This run uses the ASAP7 PDK with modified .lib files. The gates' delay, capacitance and power values were changed, so the results differ from those of the original ASAP7. The other PDK files (.lef, .gds, wire RC) are unchanged.

===== src/rtl/wb_stage.sv =====
// Write-back stage: load formatting, rd result select, register-file write port,
// retired-instruction counter and halt detection (ECALL/EBREAK/misaligned load).

package core;
  localparam logic [6:0] OPC_LOAD     = 7'b0000011;
  localparam logic [6:0] OPC_STORE    = 7'b0100011;
  localparam logic [6:0] OPC_BRANCH   = 7'b1100011;
  localparam logic [6:0] OPC_JAL      = 7'b1101111;
  localparam logic [6:0] OPC_JALR     = 7'b1100111;
  localparam logic [6:0] OPC_LUI      = 7'b0110111;
  localparam logic [6:0] OPC_AUIPC    = 7'b0010111;
  localparam logic [6:0] OPC_OP       = 7'b0110011;
  localparam logic [6:0] OPC_OP_IMM   = 7'b0010011;
  localparam logic [6:0] OPC_MISC_MEM = 7'b0001111;
  localparam logic [6:0] OPC_SYSTEM   = 7'b1110011;

  typedef struct packed {
    logic [6:0]  opcode;
    logic [4:0]  rd;
    logic [2:0]  funct3;
    logic [31:0] imm;
  } de_inst_t;

  typedef struct packed {
    logic        valid;
    logic [31:0] pc;
    de_inst_t    de_inst;
    logic [31:0] ex_result;
    logic [31:0] ex_addr;
    logic [31:0] mem_result;
  } mem_asm_t;
endpackage

module wb_stage #(
  parameter int unsigned CNT_W          = 64,
  parameter bit          HALT_ON_SYSTEM = 1'b1,
  parameter bit          CHECK_ALIGN    = 1'b1
) (
  input  logic             clk,
  input  logic             rst,
  input  logic             en,
  input  core::mem_asm_t   mem_asm,
  output logic             rdy,
  output logic             rf_wr_en,
  output logic [4:0]       rf_wr_addr,
  output logic [31:0]      rf_wr_data,
  output logic [CNT_W-1:0] instret,
  output logic             halt,
  output logic [1:0]       halt_cause,
  output logic [31:0]      halt_pc
);
  import core::*;

  typedef enum logic {ST_RUN, ST_HALT} state_t;

  state_t      state, state_next;
  logic        acc;
  logic [1:0]  a;
  logic [7:0]  byte_sel;
  logic [15:0] half_sel;
  logic [31:0] load_data;
  logic [31:0] result;
  logic        writes_rd;
  logic        misaligned;
  logic        sys_halt;
  logic [1:0]  cause;
  logic        unused_bits;

  assign unused_bits = ^{mem_asm.de_inst.imm[31:1], mem_asm.ex_addr[31:2]};

  assign rdy = en && (state == ST_RUN);
  assign acc = rdy && mem_asm.valid;
  assign a   = mem_asm.ex_addr[1:0];

  // Decode: load formatting, result select, halting events, next state
  always_comb begin
    byte_sel   = '0;
    half_sel   = '0;
    load_data  = '0;
    result     = '0;
    writes_rd  = 1'b0;
    misaligned = 1'b0;
    sys_halt   = 1'b0;
    cause      = '0;
    state_next = state;

    case (a)
      2'd0:    byte_sel = mem_asm.mem_result[7:0];
      2'd1:    byte_sel = mem_asm.mem_result[15:8];
      2'd2:    byte_sel = mem_asm.mem_result[23:16];
      default: byte_sel = mem_asm.mem_result[31:24];
    endcase
    half_sel = a[1] ? mem_asm.mem_result[31:16] : mem_asm.mem_result[15:0];

    // reserved funct3 encodings fall into the word case, including its alignment rule
    case (mem_asm.de_inst.funct3)
      3'b000: load_data = {{24{byte_sel[7]}}, byte_sel};
      3'b100: load_data = {24'b0, byte_sel};
      3'b001: load_data = {{16{half_sel[15]}}, half_sel};
      3'b101: load_data = {16'b0, half_sel};
      default: load_data = mem_asm.mem_result;
    endcase

    case (mem_asm.de_inst.opcode)
      OPC_LOAD: begin
        result    = load_data;
        writes_rd = 1'b1;
        if (CHECK_ALIGN) begin
          case (mem_asm.de_inst.funct3)
            3'b000, 3'b100: misaligned = 1'b0;
            3'b001, 3'b101: misaligned = a[0];
            default:        misaligned = (a != 2'b00);
          endcase
        end
      end
      OPC_JAL, OPC_JALR: begin
        result    = mem_asm.pc + 32'd4;
        writes_rd = 1'b1;
      end
      OPC_LUI, OPC_AUIPC, OPC_OP, OPC_OP_IMM: begin
        result    = mem_asm.ex_result;
        writes_rd = 1'b1;
      end
      OPC_SYSTEM: begin
        sys_halt = HALT_ON_SYSTEM && (mem_asm.de_inst.funct3 == 3'b000);
      end
      default: ;
    endcase

    if (misaligned)
      cause = 2'd3;
    else if (sys_halt)
      cause = mem_asm.de_inst.imm[0] ? 2'd2 : 2'd1;

    if (acc && (misaligned || sys_halt))
      state_next = ST_HALT;
  end

  // State register; HALT is left only through reset
  always_ff @(posedge clk or posedge rst) begin
    if (rst)
      state <= ST_RUN;
    else
      state <= state_next;
  end

  // Registered write port, retire counter and halt report
  always_ff @(posedge clk or posedge rst) begin
    if (rst) begin
      rf_wr_en   <= 1'b0;
      rf_wr_addr <= '0;
      rf_wr_data <= '0;
      instret    <= '0;
      halt       <= 1'b0;
      halt_cause <= '0;
      halt_pc    <= '0;
    end else begin
      rf_wr_en <= 1'b0;
      if (acc) begin
        if (!misaligned)
          instret <= instret + CNT_W'(1);
        if (writes_rd && !misaligned && (mem_asm.de_inst.rd != 5'd0)) begin
          rf_wr_en   <= 1'b1;
          rf_wr_addr <= mem_asm.de_inst.rd;
          rf_wr_data <= result;
        end
        if (misaligned || sys_halt) begin
          halt       <= 1'b1;
          halt_cause <= cause;
          halt_pc    <= mem_asm.pc;
        end
      end
    end
  end
endmodule


===== config.mk =====
export PLATFORM = asap7
export DESIGN_NAME = wb_stage
export DESIGN_NICKNAME = d
export VERILOG_FILES = /design/src/rtl/wb_stage.sv
export SDC_FILE = /design/constraint.sdc
export NUM_CORES = 1
export LEC_CHECK = 0
export BC_NLDM_LIB_FILES = /design/modified/asap7sc7p5t_AO_RVT_FF_nldm_211120.lib /design/modified/asap7sc7p5t_INVBUF_RVT_FF_nldm_220122.lib /design/modified/asap7sc7p5t_OA_RVT_FF_nldm_211120.lib /design/modified/asap7sc7p5t_SIMPLE_RVT_FF_nldm_211120.lib /design/modified/asap7sc7p5t_SEQ_RVT_FF_nldm_220123.lib
export BUFFER_PORTS_ARGS = -buffer_cell BUFx2_ASAP7_75t_R
export CORE_AREA = 3 3 18.8 19
export CORNER = BC
export DETAILED_ROUTE_END_ITERATION = 8
export DIE_AREA = 0 0 21.8 22
export PLACE_DENSITY = 0.79
export SLEW_MARGIN = 20
export SYNTH_ARGS = -nofsm -noshare
export SYNTH_HDL_FRONTEND = slang
export SYNTH_SLANG_ARGS = --single-unit

===== constraint.sdc =====
# times in ps, capacitances in fF
create_clock -name clk -period 619 [get_ports clk]
set_input_delay 185.7 -clock clk [delete_from_list [all_inputs] [get_ports clk]]
set_output_delay 185.7 -clock clk [all_outputs]
set_load 2 [all_outputs]

===== asap7_excerpts/config.mk =====
# Excerpt of asap7/config.mk
# A value set with ?= is a default, which the design's own settings replace.
export DONT_USE_CELLS          = *x1p*_ASAP7* *xp*_ASAP7*
export DONT_USE_CELLS          += SDF* ICG*
export PLACE_DENSITY ?= 0.60
export MIN_ROUTING_LAYER       ?= M2
export MIN_CLK_ROUTING_LAYER   ?= M4
export MAX_ROUTING_LAYER       ?= M7

===== asap7_excerpts/tech.lef =====
# Excerpt of asap7/lef/asap7_tech_1x_201209.lef
LAYER M2
  TYPE ROUTING ;
  DIRECTION HORIZONTAL ;
  WIDTH 0.018 ;
  PITCH 0.045 0.036 ;
END M2
LAYER M3
  TYPE ROUTING ;
  DIRECTION VERTICAL ;
  PITCH 0.036 ;
  WIDTH 0.018 ;
END M3
LAYER M4
  TYPE ROUTING ;
  DIRECTION HORIZONTAL ;
  PITCH 0.048 ;
  WIDTH 0.024 ;
END M4
LAYER M5
  TYPE ROUTING ;
  DIRECTION VERTICAL ;
  PITCH 0.048 ;
  WIDTH 0.024 ;
END M5
LAYER M6
  TYPE ROUTING ;
  DIRECTION HORIZONTAL ;
  PITCH 0.064 ;
  WIDTH 0.032 ;
END M6
LAYER M7
  TYPE ROUTING ;
  DIRECTION VERTICAL ;
  PITCH 0.064 ;
  WIDTH 0.032 ;
  TYPE ROUTING ;
  DIRECTION VERTICAL ;
END M7
# Excerpt of asap7/lef/asap7sc7p5t_28_R_1x_220121a.lef
SITE asap7sc7p5t
  CLASS CORE ;
  SIZE 0.054 BY 0.270 ;
END asap7sc7p5t

===== asap7_excerpts/setRC.tcl =====
# Excerpt of asap7/setRC.tcl
# Resistance in kohm and capacitance in fF, per um of wire. Final timing uses extracted values instead.
set_layer_rc -layer M2 -resistance 4.62311E-02 -capacitance 1.84542E-01
set_layer_rc -layer M3 -resistance 3.63251E-02 -capacitance 1.53955E-01
set_layer_rc -layer M4 -resistance 2.03083E-02 -capacitance 1.89434E-01
set_layer_rc -layer M5 -resistance 1.93005E-02 -capacitance 1.71593E-01
set_layer_rc -layer M6 -resistance 1.18619E-02 -capacitance 1.76146E-01
set_layer_rc -layer M7 -resistance 1.25311E-02 -capacitance 1.47030E-01
set_wire_rc -signal -resistance 3.23151E-02 -capacitance 1.73323E-01
set_wire_rc -clock -resistance 5.13971E-02 -capacitance 1.44549E-01

===== asap7_excerpts/modified/cells.lib =====
/* modified .lib (not the original values) */
/* An excerpt, not the whole library; the values are the modified ones that the flow read. It holds,
   for a selection of cell families, the type with the most instances after synthesis of the first
   run. It also covers part of the worst setup path after synthesis of the first run. Delay tables
   are given for some arcs of that path, cut to the rows and columns near its slews and loads. Where
   several tables fit an arc's edges, the slowest sets its delay; tables that set no delay on this
   path are left out. Further tables are examples, with their first few index points only. All files
   have the units and conditions of the first. Other cells, attributes and tables are omitted. */
/* /design/modified/asap7sc7p5t_AO_RVT_FF_nldm_211120.lib (modified) */
library (asap7sc7p5t_AO_RVT_FF_nldm_211120) {
  delay_model : table_lookup;
  capacitive_load_unit (1,ff);
  leakage_power_unit : "1pW";
  time_unit : "1ps";
  voltage_unit : "1V";
  nom_voltage : 0.77;
  lu_table_template (delay_template_7x7_x1) {
    variable_1 : input_net_transition;
    variable_2 : total_output_net_capacitance;
  }
  cell (AO21x1_ASAP7_75t_R) {
    area : 0.08748;
    leakage_power () {
      value : 110.72;
    }
    pin (Y) {
      direction : output;
      function : "(A1 * A2) + (B)";
      timing () {
        related_pin : "B";
        timing_sense : positive_unate;
        timing_type : combinational;
        when : "(!A1 * A2)";
        cell_fall (delay_template_7x7_x1) {
          index_1 ("5, 10, 20");
          index_2 ("2.88, 5.76");
          values ( \
            "16.5594, 22.0247", \
            "17.4326, 22.9063", \
            "19.1178, 24.594" \
          );
        }
      }
    }
    pin (A1) {
      direction : input;
      capacitance : 0.843211;
      rise_capacitance : 0.843211;
      fall_capacitance : 0.831772;
    }
    pin (A2) {
      direction : input;
      capacitance : 0.862475;
      rise_capacitance : 0.862475;
      fall_capacitance : 0.862241;
    }
    pin (B) {
      direction : input;
      capacitance : 0.86287;
      rise_capacitance : 0.852472;
      fall_capacitance : 0.86287;
    }
  }
}
/* /design/modified/asap7sc7p5t_INVBUF_RVT_FF_nldm_220122.lib (modified) */
library (asap7sc7p5t_INVBUF_RVT_FF_nldm_211120) {
  lu_table_template (delay_template_7x7_x1) {
    variable_1 : input_net_transition;
    variable_2 : total_output_net_capacitance;
  }
  cell (BUFx2_ASAP7_75t_R) {
    area : 0.0729;
    leakage_power () {
      value : 98.2858;
    }
    pin (Y) {
      direction : output;
      function : "A";
    }
    pin (A) {
      direction : input;
      capacitance : 0.600124;
      rise_capacitance : 0.600124;
      fall_capacitance : 0.599774;
    }
  }
  cell (BUFx3_ASAP7_75t_R) {
    area : 0.08748;
    pin (Y) {
      direction : output;
      function : "A";
      timing () {
        related_pin : "A";
        timing_sense : positive_unate;
        timing_type : combinational;
        cell_fall (delay_template_7x7_x1) {
          index_1 ("10, 20");
          index_2 ("2.88, 5.76, 11.52");
          values ( \
            "16.1708, 19.0159, 24.0555", \
            "19.4054, 22.2558, 27.3088" \
          );
        }
      }
    }
    pin (A) {
      direction : input;
      capacitance : 0.721254;
      rise_capacitance : 0.721101;
      fall_capacitance : 0.721254;
    }
  }
  cell (INVx1_ASAP7_75t_R) {
    area : 0.04374;
    leakage_power () {
      value : 26.093;
    }
    pin (Y) {
      direction : output;
      function : "!A";
      timing () {
        related_pin : "A";
        timing_sense : negative_unate;
        timing_type : combinational;
        cell_rise (delay_template_7x7_x1) {
          index_1 ("5, 10, 20");
          index_2 ("0.72, 1.44");
          values ( \
            "4.47881, 6.18182", \
            "5.75337, 7.632", \
            "7.55712, 10.0525" \
          );
        }
      }
    }
    pin (A) {
      direction : input;
      capacitance : 0.69739;
      rise_capacitance : 0.697352;
      fall_capacitance : 0.69739;
    }
  }
}
/* /design/modified/asap7sc7p5t_OA_RVT_FF_nldm_211120.lib (modified) */
library (asap7sc7p5t_OA_RVT_FF_nldm_211120) {
  lu_table_template (delay_template_7x7_x1) {
    variable_1 : input_net_transition;
    variable_2 : total_output_net_capacitance;
  }
  power_lut_template (power_template_7x7_x1) {
    variable_1 : input_transition_time;
    variable_2 : total_output_net_capacitance;
  }
  cell (OA21x2_ASAP7_75t_R) {
    area : 0.10206;
    leakage_power () {
      value : 164.566;
    }
    pin (Y) {
      direction : output;
      function : "(A1 * B) + (A2 * B)";
      timing () {
        related_pin : "A1";
        timing_sense : positive_unate;
        timing_type : combinational;
        cell_fall (delay_template_7x7_x1) {
          index_1 ("20, 40");
          index_2 ("1.44, 2.88");
          values ( \
            "23.2929, 26.1366", \
            "27.2905, 30.2266" \
          );
        }
      }
      internal_power () {
        related_pin : "B";
        when : "(!A1 * A2)";
        rise_power (power_template_7x7_x1) {
          index_1 ("5, 10, 20");
          index_2 ("1.44, 2.88");
          values ( \
            "0.190146, 0.198946", \
            "0.184979, 0.193195", \
            "0.180814, 0.186693" \
          );
        }
      }
    }
    pin (A1) {
      direction : input;
      capacitance : 0.643091;
      rise_capacitance : 0.634525;
      fall_capacitance : 0.643091;
    }
    pin (A2) {
      direction : input;
      capacitance : 0.67443;
      rise_capacitance : 0.67443;
      fall_capacitance : 0.674358;
    }
    pin (B) {
      direction : input;
      capacitance : 0.661774;
      rise_capacitance : 0.661774;
      fall_capacitance : 0.654422;
    }
  }
}
/* /design/modified/asap7sc7p5t_SIMPLE_RVT_FF_nldm_211120.lib (modified) */
library (asap7sc7p5t_SIMPLE_RVT_FF_nldm_250407) {
  lu_table_template (delay_template_7x7) {
    variable_1 : input_net_transition;
    variable_2 : total_output_net_capacitance;
  }
  power_lut_template (power_template_7x7) {
    variable_1 : input_transition_time;
    variable_2 : total_output_net_capacitance;
  }
  cell (AND3x1_ASAP7_75t_R) {
    area : 0.08748;
    cell_leakage_power : 75.4443;
    leakage_power () {
      value : 75.4443;
    }
    pin (Y) {
      direction : output;
      function : "(A * B * C)";
      timing () {
        related_pin : "A";
        timing_sense : positive_unate;
        timing_type : combinational;
        cell_rise (delay_template_7x7) {
          index_1 ("5, 10");
          index_2 ("0.72, 1.44");
          values ( \
            "16.3551, 19.0132", \
            "17.659, 20.3023" \
          );
        }
      }
    }
    pin (A) {
      direction : input;
      capacitance : 0.679455;
      rise_capacitance : 0.678519;
      fall_capacitance : 0.679455;
    }
    pin (B) {
      direction : input;
      capacitance : 0.636945;
      rise_capacitance : 0.636945;
      fall_capacitance : 0.625327;
    }
    pin (C) {
      direction : input;
      capacitance : 0.671234;
      rise_capacitance : 0.671234;
      fall_capacitance : 0.658817;
    }
  }
  cell (NAND2x1_ASAP7_75t_R) {
    area : 0.08748;
    cell_leakage_power : 112.455;
    leakage_power () {
      value : 112.455;
    }
    pin (Y) {
      direction : output;
      function : "(!A) + (!B)";
      timing () {
        related_pin : "A";
        timing_sense : negative_unate;
        timing_type : combinational;
        cell_rise (delay_template_7x7) {
          index_1 ("5, 10, 20");
          index_2 ("0.72, 1.44, 2.88");
          values ( \
            "5.58356, 7.02518, 9.8275", \
            "6.76367, 8.2139, 11.0353", \
            "8.8519, 10.5774, 13.5101" \
          );
        }
      }
    }
    pin (A) {
      direction : input;
      capacitance : 1.03582;
      rise_capacitance : 1.03582;
      fall_capacitance : 1.0035;
    }
    pin (B) {
      direction : input;
      capacitance : 1.03733;
      rise_capacitance : 1.03578;
      fall_capacitance : 1.03733;
    }
  }
  cell (NOR2x1_ASAP7_75t_R) {
    area : 0.08748;
    cell_leakage_power : 41.7443;
    leakage_power () {
      value : 41.7443;
    }
    pin (Y) {
      direction : output;
      function : "(!A * !B)";
      timing () {
        related_pin : "A";
        timing_sense : negative_unate;
        timing_type : combinational;
        cell_rise (delay_template_7x7) {
          index_1 ("5, 10, 20");
          index_2 ("0.72, 1.44, 2.88");
          values ( \
            "6.0407, 7.72253, 11.012", \
            "7.12574, 8.86125, 12.1671", \
            "8.52362, 10.5928, 14.2662" \
          );
        }
      }
    }
    pin (A) {
      direction : input;
      capacitance : 1.40538;
      rise_capacitance : 1.35805;
      fall_capacitance : 1.40538;
    }
    pin (B) {
      direction : input;
      capacitance : 1.42441;
      rise_capacitance : 1.42441;
      fall_capacitance : 1.42188;
    }
  }
  cell (OR3x1_ASAP7_75t_R) {
    area : 0.08748;
    cell_leakage_power : 72.8067;
    leakage_power () {
      value : 72.8067;
    }
    pin (Y) {
      direction : output;
      function : "(A) + (B) + (C)";
    }
    pin (A) {
      direction : input;
      capacitance : 0.738675;
      rise_capacitance : 0.738675;
      fall_capacitance : 0.737288;
    }
    pin (B) {
      direction : input;
      capacitance : 0.692901;
      rise_capacitance : 0.67965;
      fall_capacitance : 0.692901;
    }
    pin (C) {
      direction : input;
      capacitance : 0.730283;
      rise_capacitance : 0.715474;
      fall_capacitance : 0.730283;
    }
  }
  cell (OR5x1_ASAP7_75t_R) {
    area : 0.11664;
    pin (Y) {
      direction : output;
      function : "(A) + (B) + (C) + (D) + (E)";
      timing () {
        related_pin : "E";
        timing_sense : positive_unate;
        timing_type : combinational;
        cell_fall (delay_template_7x7) {
          index_1 ("10, 20, 40");
          index_2 ("0.72, 1.44, 2.88");
          values ( \
            "36.872, 40.4827, 46.3679", \
            "38.5301, 42.1435, 48.0206", \
            "41.2406, 44.871, 50.7541" \
          );
        }
      }
    }
    pin (A) {
      direction : input;
      capacitance : 0.641094;
      rise_capacitance : 0.641094;
      fall_capacitance : 0.638943;
    }
    pin (B) {
      direction : input;
      capacitance : 0.5904;
      rise_capacitance : 0.577525;
      fall_capacitance : 0.5904;
    }
    pin (C) {
      direction : input;
      capacitance : 0.588136;
      rise_capacitance : 0.574636;
      fall_capacitance : 0.588136;
    }
    pin (D) {
      direction : input;
      capacitance : 0.588594;
      rise_capacitance : 0.574046;
      fall_capacitance : 0.588594;
    }
    pin (E) {
      direction : input;
      capacitance : 0.634663;
      rise_capacitance : 0.619188;
      fall_capacitance : 0.634663;
    }
  }
  cell (TIEHIx1_ASAP7_75t_R) {
    area : 0.04374;
    cell_leakage_power : 1.15889;
    leakage_power () {
      value : 1.15889;
    }
    pin (H) {
      direction : output;
      function : "1";
    }
  }
  cell (XNOR2x2_ASAP7_75t_R) {
    area : 0.16038;
    cell_leakage_power : 125.036;
    leakage_power () {
      value : 125.036;
    }
    pin (Y) {
      direction : output;
      function : "(A * B) + (!A * !B)";
      timing () {
        related_pin : "B";
        timing_sense : non_unate;
        timing_type : combinational;
        cell_rise (delay_template_7x7) {
          index_1 ("5, 10, 20, 40");
          index_2 ("1.44, 2.88");
          values ( \
            "14.6019, 16.2385", \
            "15.6586, 17.2902", \
            "17.5553, 19.1858", \
            "20.1485, 21.7807" \
          );
        }
      }
      internal_power () {
        related_pin : "B";
        rise_power (power_template_7x7) {
          index_1 ("5, 10, 20");
          index_2 ("1.44, 2.88");
          values ( \
            "1.25563, 1.27545", \
            "1.24364, 1.26227", \
            "1.23637, 1.25537" \
          );
        }
      }
    }
    pin (A) {
      direction : input;
      capacitance : 1.02813;
      rise_capacitance : 1.02204;
      fall_capacitance : 1.02813;
    }
    pin (B) {
      direction : input;
      capacitance : 0.963623;
      rise_capacitance : 0.963623;
      fall_capacitance : 0.872306;
    }
  }
}
/* /design/modified/asap7sc7p5t_SEQ_RVT_FF_nldm_220123.lib (modified) */
library (asap7sc7p5t_SEQ_RVT_FF_nldm_220123) {
  lu_table_template (delay_template_7x7) {
    variable_1 : input_net_transition;
    variable_2 : total_output_net_capacitance;
  }
  power_lut_template (passive_power_template_7x1) {
    variable_1 : input_transition_time;
  }
  cell (DFFASRHQNx1_ASAP7_75t_R) {
    area : 0.37908;
    leakage_power () {
      value : 234.525;
    }
    pin (QN) {
      direction : output;
      function : "IQN";
      timing () {
        related_pin : "CLK";
        timing_sense : non_unate;
        timing_type : rising_edge;
        cell_rise (delay_template_7x7) {
          index_1 ("5, 10");
          index_2 ("0.72, 1.44, 2.88");
          values ( \
            "23.6441, 25.9045, 29.6355", \
            "24.6138, 26.8806, 30.6134" \
          );
        }
      }
    }
    pin (CLK) {
      direction : input;
      capacitance : 0.709444;
      rise_capacitance : 0.709444;
      fall_capacitance : 0.709171;
      internal_power () {
        when : "(!D * !RESETN * !SETN * !QN)";
        rise_power (passive_power_template_7x1) {
          index_1 ("5, 10, 20");
          values ( \
            "0.244185, 0.240652, 0.23723" \
          );
        }
      }
    }
    pin (D) {
      direction : input;
      capacitance : 0.879035;
      rise_capacitance : 0.879035;
      fall_capacitance : 0.874921;
    }
    pin (RESETN) {
      direction : input;
      capacitance : 1.1321;
      rise_capacitance : 1.1321;
      fall_capacitance : 1.12843;
    }
    pin (SETN) {
      direction : input;
      capacitance : 1.64189;
      rise_capacitance : 1.63858;
      fall_capacitance : 1.64189;
    }
    ff (IQN,IQNN) {
      clear : "!SETN";
      clocked_on : "CLK";
      next_state : "!D";
      preset : "!RESETN";
    }
  }
}

The following results are with the modified .lib, not the original.
# Yosys cells after proc, flatten, opt, wreduce, memory -nomap -nowiden
# Cells that the tools add are included.
[word_totals]
ff_bits = 138
latchBits = 0
ram_bits = 0
mem_bits_ro = 0
in_bits = 179
wordCells = 57
n_memories = 0
[op_classes]
add_sub_neg = 2
mul = 0
div = 0
order_cmp = 0
eq_ne = 13
n_shift = 0
n_mux = 13
bitwise = 2
n_reduce_logical = 19
[ops]
columns = ["cell", "n"]
rows = [
  ["one-hot mux 32 bit (4 select lines)", 1],
  ["one-hot mux 32 bit (3 select lines)", 1],
  ["adder 64 x 1 -> 64 bit, second input constant", 1],
  ["adder 32 x 3 -> 32 bit, second input constant", 1],
  ["one-hot mux 8 bit (3 select lines)", 1],
  ["== test 7 bit, second input constant", 3],
  ["2-to-1 mux 16 bit", 1],
  ["== test 7 x 5 -> 1 bit, second input constant", 2],
  ["== test 7 x 6 -> 1 bit, second input constant", 2],
  ["== test 7 x 2 -> 1 bit, second input constant", 1],
  ["OR reduction 7 bit", 1],
  ["== test 3 bit, second input constant", 2],
  ["2-to-1 mux 2 bit", 3],
  ["AND reduction 2 bit", 3],
  ["OR reduction 2 bit", 3],
  ["logical AND 1 bit", 5],
  ["2-to-1 mux 1 bit", 5],
  ["nonzero test 5 bit", 1],
  ["OR reduction 4 bit", 1],
  ["== test 3 x 1 -> 1 bit, second input constant", 1],
  ["zero test 3 bit", 1],
  ["== test 2 x 1 -> 1 bit, second input constant", 1],
  ["== test 2 bit, second input constant", 1],
  ["zero test 2 bit", 1],
  ["5 further kinds", 6],
]

# Depth between registers and ports, before layout
# Gate-level depths: netlist of the first run.
[depth]
ltp_word = 9
mapped_depth = 9
ltp_nobuf = 6

# Worst setup path before layout of the first run
# No wires, ideal clock.
[synth_timing]
path_type = "input-to-reg"
from = "input port mem_asm[32] (netlist bit)"
to = "register instret[60]"
setup_time_ps = 9.3
arrival_time_ps = 383.5
required_ps = 609.7
slack_ps = 226.2
path_stages = 8
path_buffers = 2
cell_sequence = "BUFx2 OA21x2 AO21x1 AO211x2 OR5x1 BUFx3 OR5x1 XNOR2x2"
[synth_between]
elab_chain_cells = 5
[synth_lines]
columns = ["element", "line_no", "rtl"]
rows = [
  ["start: declaration", "42", "input core::mem_asm_t mem_asm,"],
  ["nonzero test 2 bit", "112", "default: misaligned = (a != 2'b00);"],
  ["one-hot mux 1 bit (2 select lines) (*)", "109", "case (mem_asm.de_inst.funct3)"],
  ["2-to-1 mux 1 bit (*)", "104", "case (mem_asm.de_inst.opcode)"],
  ["inverter 1 bit (no line) (*)", "n/a", ""],
  ["AND reduction 2 bit (no line) (*)", "n/a", ""],
  ["end signal: assignment", "161", "instret <= instret + CNT_W'(1);"],
  ["end: declaration", "47", "output logic [CNT_W-1:0] instret,"],
]
# Mark *: on every way between the ends. The rest lies on a longest branch, timed or not.
# A chain may end at the register's enable or synchronous reset.

# Worst setup path in the final report of the first run
[layout_timing]
from = "input port en"
to = "output port rdy"
[layout_between]
elab_chain_cells = 1
[layout_lines]
columns = ["element", "line_no", "rtl"]
rows = [
  ["start: declaration", "41", "input logic en,"],
  ["logical AND 1 bit", "71", "assign rdy = en && (state == ST_RUN);"],
  ["end: declaration", "43", "output logic rdy,"],
]
# Every way passes these cells.

# The excerpt's cells in the synthesized netlist of the first run
[synth_cell_usage]
columns = ["cell_type", "n", "total_area_um2"]
rows = [
  ["INVx1", 147, 6.430],
  ["DFFASRHQNx1", 137, 51.934],
  ["OA21x2", 68, 6.940],
  ["NAND2x1", 68, 5.949],
  ["XNOR2x2", 67, 10.745],
  ["OR3x1", 45, 3.937],
  ["AO21x1", 42, 3.674],
  ["BUFx2", 39, 2.843],
  ["OR5x1", 19, 2.216],
  ["AND3x1", 19, 1.662],
  ["NOR2x1", 10, 0.875],
  ["BUFx3", 1, 0.087],
  ["TIEHIx1", 1, 0.044],
  ["types not in the excerpt (25)", 202, 25.355],
  ["all cells", 865, 122.691],
]

# Cell delays on the worst setup path before layout of the first run
# No wires, ideal clock.
[synth_launch]
path_type = "input-to-reg"
input_arrival_ps = 185.7
[synth_path_arcs]
columns = ["cell_type", "arc", "edges", "in_slew_ps", "load_cap_fF", "cell_delay_ps", "out_arrival_ps"]
rows = [
  ["BUFx2", "A->Y", "fall->fall", 0.0, 8.72, 22.5, 208.2],
  ["OA21x2", "A1->Y", "fall->fall", 25.6, 0.86, 23.3, 231.4],
  ["AO21x1", "B->Y", "fall->fall", 8.1, 4.67, 20.5, 251.9],
  ["AO211x2", "A2->Y", "fall->fall", 20.5, 8.06, 23.3, 275.3],
  ["OR5x1", "E->Y", "fall->fall", 19.0, 0.72, 38.4, 313.6],
  ["BUFx3", "A->Y", "fall->fall", 13.1, 5.66, 19.9, 333.5],
  ["OR5x1", "B->Y", "fall->fall", 13.3, 0.87, 34.1, 367.7],
  ["XNOR2x2", "B->Y", "fall->rise", 14.1, 0.88, 15.8, 383.5],
]
[synth_capture]
arrival_time_ps = 383.5
required_ps = 609.7
slack_ps = 226.2

The following results are with the modified .lib, not the original.
==> results of run 1 <==
-- metal layers --
metal  GRT usage (%)  vias to the layer above  part of all wire, %
M1                 -                     3596                    -
M2              16.8                     5309                   31
M3              16.5                      802                   45
M4              6.65                      170                   18
M5              3.49                        2                  6.6
M6                 0                        0                    0
M7                 0                        -                    0
-- Yosys cell counts, types with 3 or more instances --
| cell | instances | area [µm²] |
|---|---|---|
| AND3x1 | 19 | 1.66 |
| OR4x1 | 35 | 3.57 |
| BUFx2 | 39 | 2.84 |
| AO21x1 | 42 | 3.67 |
| XOR2x2 | 22 | 3.53 |
| AND5x1 | 4 | 0.467 |
| OR2x2 | 20 | 1.75 |
| DFFASRHQNx1 | 137 | 51.9 |
| AOI21x1 | 3 | 0.350 |
| AO22x1 | 17 | 2.23 |
| OA211x2 | 8 | 0.933 |
| AO222x2 | 19 | 3.32 |
| XNOR2x2 | 67 | 10.7 |
| AO221x1 | 17 | 2.48 |
| AND4x1 | 13 | 1.33 |
| INVx1 | 147 | 6.43 |
| OA21x2 | 68 | 6.94 |
| OR3x1 | 45 | 3.94 |
| OA22x2 | 8 | 1.17 |
| AND2x2 | 17 | 1.49 |
| OR5x1 | 19 | 2.22 |
| NAND2x1 | 68 | 5.95 |
| NOR2x1 | 10 | 0.875 |
-- cells by family (layout without fill, tap and decap cells) --
logic type,Yosys count,in the layout,synth area share [%]
xor gates and xnor gates,90,90,11.8
and+or+nand+nor,259,259,19.9
buffers and inverters,188,442,7.75
DFF,137,137,42.3
AOI/OAI and AO/OA,190,190,18.2
other,1,137,0.0357
-- worst paths after layout --
kind	cells past startpoint	slack, ps	endpoint
min in group asynchronous	2	144	halt_pc[8]$_DFFE_PP0P_
hold reg to reg	1	26	state$_DFFE_PP0P_
max in group asynchronous	3	361	instret[14]$_DFFE_PP0P_
setup reg to reg	6	327	instret[60]$_DFFE_PP0P_
setup / recovery	3	204	rdy
hold / removal	1	26	state$_DFFE_PP0P_
-- flip-flops by register name (all words and copies together) (netlist names) --
register and count:
instret 64, halt_cause 2, rf_wr_en 1, state 1, rf_wr_data 32, halt_pc 32, rf_wr_addr 5
-- metrics by stage --
step	util [%]	setup slack [ps]	power, µW
after CTS	63.2	204	669
after detailed placement	60.1	148	256
final	63.2	204	667
after floorplan	-	104	229
after global placement	60.1	149	255
after global routing	63.2	202	683
-- power breakdown --
part / leakage [µW] / internal [µW] / switching (µW) / total, µW
Clock: 0.00624 / 213 / 202 / 415
Combinational: 0.0822 / 31.3 / 52.4 / 83.8
Sequential: 0.0193 / 168 / 0 / 168
Total: 0.108 / 412 / 254 / 667
-- area by class of cell --
type	instances	area share [%]
multi-input cells	539	39.2
flip-flops and latches	137	33.3
repair buffers	263	12.4
inverters	147	4.14
tie cells	137	3.84
clock buffers	21	3.05
well taps	116	2.17
clock inverters	11	1.93
-- layout by cell type (no fill, tap or decap), types with 20 or more instances in the layout --
master / netlist / routed
AO21x1: 42 / 42
BUFx2: 39 / 255
DFFASRHQNx1: 137 / 137
INVx1: 147 / 146
NAND2x1: 68 / 68
OA21x2: 68 / 68
OR2x2: 20 / 20
OR3x1: 45 / 45
OR4x1: 35 / 35
TIEHIx1: 1 / 137
XNOR2x2: 67 / 67
XOR2x2: 22 / 22
-- worst max-delay path: stages --
cell and delay (ps):
BUFx2 11, AND2x2 16, BUFx2 16
==> results.ini, run 1 <==
[timing]
skew_ps = 5.04
fin_tns_setup_ps = 0
rsz0062_at_grt = no
worst_pin_slew_ps = 183
worst_hold_slack_ps = 26.2
period_share_pct = 67.0
finalCriticalPeriod_ps = 415
fmax_mhz = 2410
drv_slew = 0
setup_viol = 0
relSlewSlack_pct = 42.9
finalHoldViolCount = 0

[clocking]
numCtsBuffers = 17
insertion_delay_ps = 70
h-tree-depth = 4
postCtsSetupRepairBufs = 0
cts_hold_buf = 0
cts_tree = done
ctsRootBufferMaster = BUFx4
ctsResizeCount = 0
cts.sinks = 137
cts_buffer_depth = 2
path_clk_slew_ps = 15

[cells_and_area]
diodes = 0
num-fill-cells = 1288
area_growth_pct = 27.3
multi_input_area_um2 = 61.2
regArea_um2 = 51.9
fin_area_um2 = 156
drive_gt1_share_pct = 42.4
fin_nets = 1421
layout.cells.non_filler = 1371

[placed_design]
place_area_um2 = 148
post-dp-hpwl_mm = 2.95
gp_congestion = 0.564
dp_cells = 1339
port-buffer-count = 255

[die]
die-height_um = 22
die_x_um = 21.8
rows = 58
die_area_um2 = 480
start_util_pct = 49.7
core_um2 = 247
ios = 317

[setup_path]
crit_type = input port to primary output
r2r-start = instret[12]$_DFFE_PP0P_
startpoint_type = input port
cp.arrival_ps = 229
required_ps = 433
cp_max_fo = 2
startpoint = en
crit_path_end_kind = primary output

[run]
maxCapViolations = 0

[status]
outcome = completed

[global_routing]
grt_pass1_wl_mm = 5.24
grt_pass1_vias = 8772
grt_max_degree = 58
grt_overflow = 0
grtUsageTotal_pct = 8.78

[detailed_routing]
dr_wl_m4_um = 645
vias_per_cell = 7.21
m2_length_mm = 1.12
finalWirelength_mm = 3.63
wl_m3_mm = 1.63
ant_nets = 0
drtIter0Drc = 260
drc = 0
vias = 9879
wl_per_cell_um = 2.65
first_pass_iters = 4

[logic_synthesis]
seq_area_frac_synth_pct = 42.3
ys_async_sr_fraction_pct = 100
yosysUniqueCellTypes = 38
yosys_warnings = 1
syn_inst = 865
syn_area_per_cell_um2 = 0.142
yosys_register_bits = 137
synth-main-ff-cell = DFFASRHQNx1
synth.cell_area_um2 = 123

[hold_path]
min_from = state$_DFFE_PP0P_
holdCritPathClass = flop to flop

[power_and_ir_drop]
p_leak_uw = 0.108
p_per_area_nw_per_um2 = 4270
ir_worst_vdd_mv = 2.13

Power figures use the tool's default switching activity.
==> run 2, diff against run 1 <==
- ABC_AREA: unset -> 1
- CORE_AREA: 3 3 18.8 19 -> 3 3 21.5 21.7
- DIE_AREA: 0 0 21.8 22 -> 0 0 24.5 24.7
- PLACE_DENSITY: 0.79 -> 0.78
- clock period: 619 -> 340 ps (I/O delays scaled with it)
The following results are with the modified .lib, not the original.
==> results.ini, run 2 <==
[status]
outcome = completed

[run]
maxCapViolations = 0

[hold_path]
holdPathStages = 1
min_from = rf_wr_addr[4]$_DFFE_PP0P_
worstHoldEndpoint = rf_wr_addr[4]$_DFFE_PP0P_
holdCritPathClass = flop to flop

[die]
die_area_um2 = 605
die-height_um = 24.7
rows = 68
ios = 317
core_um2 = 339
start_util_pct = 49.8
die_x_um = 24.5

[logic_synthesis]
synth-main-ff-cell = DFFASRHQNx1
synth_compound_area_share_pct = 8.12
syn_area_per_cell_um2 = 0.118
synth_top_area_share_pct = 30.8
synthTopCellsByCount = NAND2x1, INVx1, NOR2x1
synth-xor-area-share_pct = 6.93
synth_top_area_cell = DFFASRHQNx1
yosysMostFrequentCell = NAND2x1
yosys_register_bits = 137
syn_inst = 1427
synth.area.top_cells = DFFASRHQNx1, NAND2x1, NOR2x1
yosys.area_share.simple_pct = 45.3
synth.cell_area_um2 = 169
synth_comb_area_leader = simple AND/OR/NAND/NOR gates
yosysUniqueCellTypes = 30
ys_async_sr_fraction_pct = 100
synth_fa_ha_area_share_pct = 0
seq_area_frac_synth_pct = 30.8
yosys_warnings = 1

[power_and_ir_drop]
p_per_area_nw_per_um2 = 6820
p_leak_uw = 0.155
ir_worst_vdd_mv = 4.48
total_power_uw = 1390

[global_routing]
grt_pass1_vias = 11900
grt_pass1_wl_mm = 6.87
grt_max_degree = 41
grtUsageTotal_pct = 9.20
grt_overflow = 0

[detailed_routing]
ant_nets = 0
drtIter0Drc = 241
wl_per_cell_um = 2.40
drc = 0
finalWirelength_mm = 4.70
vias = 12600
first_pass_iters = 4
vias_per_cell = 6.44

[clocking]
postCtsSetupRepairBufs = 0
cts_hold_buf = 0
ctsRootBufferMaster = BUFx4
cts_buffer_depth = 2
cts_tree = done
ctsResizeCount = 0
numCtsBuffers = 17
insertion_delay_ps = 72
h-tree-depth = 4
cts.sinks = 137
path_clk_slew_ps = 15

[placed_design]
pre_cts_ws_ps = 46.7
post-dp-hpwl_mm = 3.97
port-buffer-count = 255
gp_congestion = 0.603

[cells_and_area]
fin_nets = 1992
largest_reg_flops = 64
final_cell_mix = NAND2x1, BUFx2, INVx1, NOR2x1
diodes = 0
num-fill-cells = 1832
utilization_pct = 60.3
top_register = instret
multi_input_area_um2 = 102
regArea_um2 = 51.9
final_common_cell = NAND2x1
area_growth_pct = 21.0
drive_gt1_share_pct = 23.4
reg.largest.list = instret x64, halt_pc x32, rf_wr_data x32

[timing]
period_share_pct = 72.5
finalHoldViolCount = 0
rsz0062_at_grt = no
worst_pin_slew_ps = 137
fmax_mhz = 4050
fin_tns_setup_ps = 0
skew_ps = 6.48
setup_viol = 0
relSlewSlack_pct = 57.2
worst_slack_ps = 93.4
finalCriticalPeriod_ps = 247
drv_slew = 0

[setup_path]
reg2reg_depth = 10
required_ps = 238
r2r_setup_slack_ps = 135
crit_path_end_kind = primary output
cp_max_fo = 4
cp.arrival_ps = 145
r2r-start = state$_DFFE_PP0P_
startpoint_type = flop
timing.rr.end = instret[41]$_DFFE_PP0P_
crit_type = flop to primary output

[run 2: cell types whose count changed in the layout (fill, tap and decap cells not counted), sizes merged, moves of 20 or more]
cell	previous run	this run
OA21	68	8
INV	150	249
NOR2	10	177
OR3	47	2
OR5	20	0
AO21	42	66
NAND2	68	487
XOR2	22	64
OR4	37	3
NAND3	1	88
XNOR2	68	9
[run 2: how the worst max path moves through the flow]
stage / startpoint / endpoint / slack, ps / depth (start not counted)
after global routing: instret[56]$_DFFE_PP0P_ / instret[56] / 87 / 2
after floorplan: rst / halt_cause[0]$_DFFE_PP0P_ / 76 / 1
after detailed placement: mem_asm[129] / instret[18]$_DFFE_PP0P_ / 47 / 11
final: instret[56]$_DFFE_PP0P_ / instret[56] / 93 / 2
after global placement: mem_asm[129] / instret[18]$_DFFE_PP0P_ / 50 / 11
after CTS: instret[56]$_DFFE_PP0P_ / instret[56] / 90 / 2
[run 2: final cells by class]
cell class,instances,share of cell area [%]
clock inverter,6,0.892
timing repair buffer,275,10.2
multi-input combinational,997,49.9
sequential,137,25.4
tie,137,2.93
tap,136,1.94
inverter,248,5.39
clock buffer,26,3.40
[run 2: kinds of logic after synthesis]
| logic type | count (synthesis) |
|---|---|
| DFF | 137 |
| xor gates and xnor gates | 73 |
| other | 1 |
| buffers and inverters | 292 |
| AOI/OAI and AO/OA | 130 |
| and+or+nand+nor | 794 |
[run 2: stage by stage]
stage               cells  hold WS, ps  cell area, µm²
global route         1962         29.3             204
detailed placement   1930         28.4             196
finish               1962         28.3             204
CTS                  1962         28.6             204
global placement     1930         28.1             196
floorplan            1563         25.6             175
[run 2: where the power goes]
group,total (µW),switching [µW],internal [µW]
Clock,905,354,550
Sequential,293,0,293
Combinational,195,139,56.6
Total,1390,493,900
[run 2: worst max-delay path, cell delays in order (launching register included)]
cell and delay, ps:
DFFASRHQNx1 37, INVx1 17, BUFx2 20
[run 2: layer usage]
layer / global-route usage [%] / wire length, µm / vias up
M3: 18.5 / 2250 / 808
M5: 3.71 / 288 / 2
M4: 5.98 / 762 / 173
M6: 0 / 0 / 0
M7: 0 / 0 / -
M1: - / - / 4903
M2: 16.9 / 1400 / 6740
==> run 3, diff against run 2 <==
- clock period: 340 -> 215 ps (I/O delays scaled with it)
The following results are with the modified .lib, not the original.
==> results.ini, run 3 (same netlist as run 2, synthesis figures left out) <==
[clocking]
path_clk_slew_ps = 17
cts_tree = done
cts_hold_buf = 0
insertion_delay_ps = 70
cts_buffer_depth = 2
cts.sinks = 137
ctsResizeCount = 0
ctsRootBufferMaster = BUFx4
h-tree-depth = 4
numCtsBuffers = 17

[detailed_routing]
finalWirelength_mm = 4.76
first_pass_iters = 4
drtIter0Drc = 186
vias = 12900
vias_per_cell = 6.34
ant_nets = 0
drc = 0
wl_per_cell_um = 2.33

[setup_path]
crit_type = flop to primary output
r2r_setup_slack_ps = 26
required_ps = 151
max_stage_delay_ps = 38
crit_path_end_kind = primary output
timing.rr.end = instret[41]$_DFFE_PP0P_
r2r-start = instret[1]$_DFFE_PP0P_
reg2reg_depth = 9
cp_max_fo = 4
critical-path-slowest-cell = DFFASRHQNx1
startpoint_type = flop
path_cells = INVx1 -> BUFx2
cp.arrival_ps = 143

[cells_and_area]
num-fill-cells = 1874
largest_reg_flops = 64
reg.largest.list = instret x64, halt_pc x32, rf_wr_data x32
layout.cells.non_filler = 2042
drive_gt1_share_pct = 26.8
area_growth_pct = 24.8
top_register = instret
final_common_cell = NAND2x1
diodes = 0
fin_area_um2 = 211
fin_nets = 2073
final_cell_mix = NAND2x1, BUFx2, INVx1, NOR2x1

[power_and_ir_drop]
p_per_area_nw_per_um2 = 9080
ir_worst_vdd_mv = 6.54
p_leak_uw = 0.165

[global_routing]
grt_overflow = 0
grt_max_degree = 26
grt_pass1_vias = 12200
grtUsageTotal_pct = 9.30
grt_pass1_wl_mm = 6.95

[placed_design]
post-dp-hpwl_mm = 4.09
port-buffer-count = 255
dp_cells = 2009
place_area_um2 = 204
gp_congestion = 0.611

[die]
ios = 317
rows = 68
die_x_um = 24.5
start_util_pct = 49.8
core_um2 = 339
die-height_um = 24.7
die_area_um2 = 605

[timing]
fmax_mhz = 4820
worst_hold_slack_ps = 13.6
finalHoldViolCount = 0
skew_ps = 5.80
period_share_pct = 96.5
relSlewSlack_pct = 69.6
setup_viol = 0
finalCriticalPeriod_ps = 208
worst_pin_slew_ps = 97.3
rsz0062_at_grt = no
drv_slew = 0

[hold_path]
holdPathStages = 3
min_from = mem_asm[131]
worstHoldEndpoint = rf_wr_addr[0]$_DFFE_PP0P_
holdCritPathClass = input port to flop

[status]
outcome = completed

[run]
maxCapViolations = 0

run 3: stage by stage:
step           power [µW]  util [%]  setup WS (ps)  TNS [ps]
5_1_grt              1970      62.2          0.363         0
3_5_place_dp          809      60.3          -10.3      -597
4_1_cts              1930      62.1          0.507         0
2_1_floorplan         685         -          -1.70     -17.1
6_report             1910      62.2           7.48         0
3_3_place_gp          807      60.3          -7.83      -407
run 3: cell type report:
type	count	area, µm²	share of cell area, %
Tap cell	136	3.97	1.88
Sequential cell	137	51.9	24.6
Timing Repair Buffer	356	29.5	14.0
Tie cell	137	5.99	2.84
Clock inverter	9	1.49	0.705
Inverter	248	11.0	5.24
Clock buffer	22	4.80	2.28
Multi-Input combinational cell	997	102	48.4
run 3: power breakdown:
group | switching [µW] | internal [µW]
sequential | 0 | 463
clock | 520 | 595
combinational | 226 | 110
run 3: worst max-delay path by stage:
stage | from | to | cells after the start
after floorplan | mem_asm[33] | rf_wr_data[20]$_DFFE_PP0P_ | 12
after global placement | mem_asm[137] | instret[8]$_DFFE_PP0P_ | 11
after detailed placement | mem_asm[137] | instret[52]$_DFFE_PP0P_ | 12
after CTS | instret[56]$_DFFE_PP0P_ | instret[56] | 2
after global routing | instret[55]$_DFFE_PP0P_ | instret[55] | 2
final | instret[55]$_DFFE_PP0P_ | instret[55] | 2
run 3: worst max-delay path: cells and delay by family, from the launching register on:
kind | cells | cell delay, ps
buffers and inverters | 2 | 35
DFF | 1 | 38
run 3: timing repair:
action	in CTS	in global routing
endpoints found under the hold margin	0	0
setup buffers	0	2
endpoints found under the setup margin	0	1
run 3: per-layer routing:
layer / global-route usage (%) / routed length, µm
M3: 19.3 / 2330
M4: 6.06 / 781
M6: 0 / 0
M5: 2.85 / 227
M7: 0 / 0
M2: 17.2 / 1420
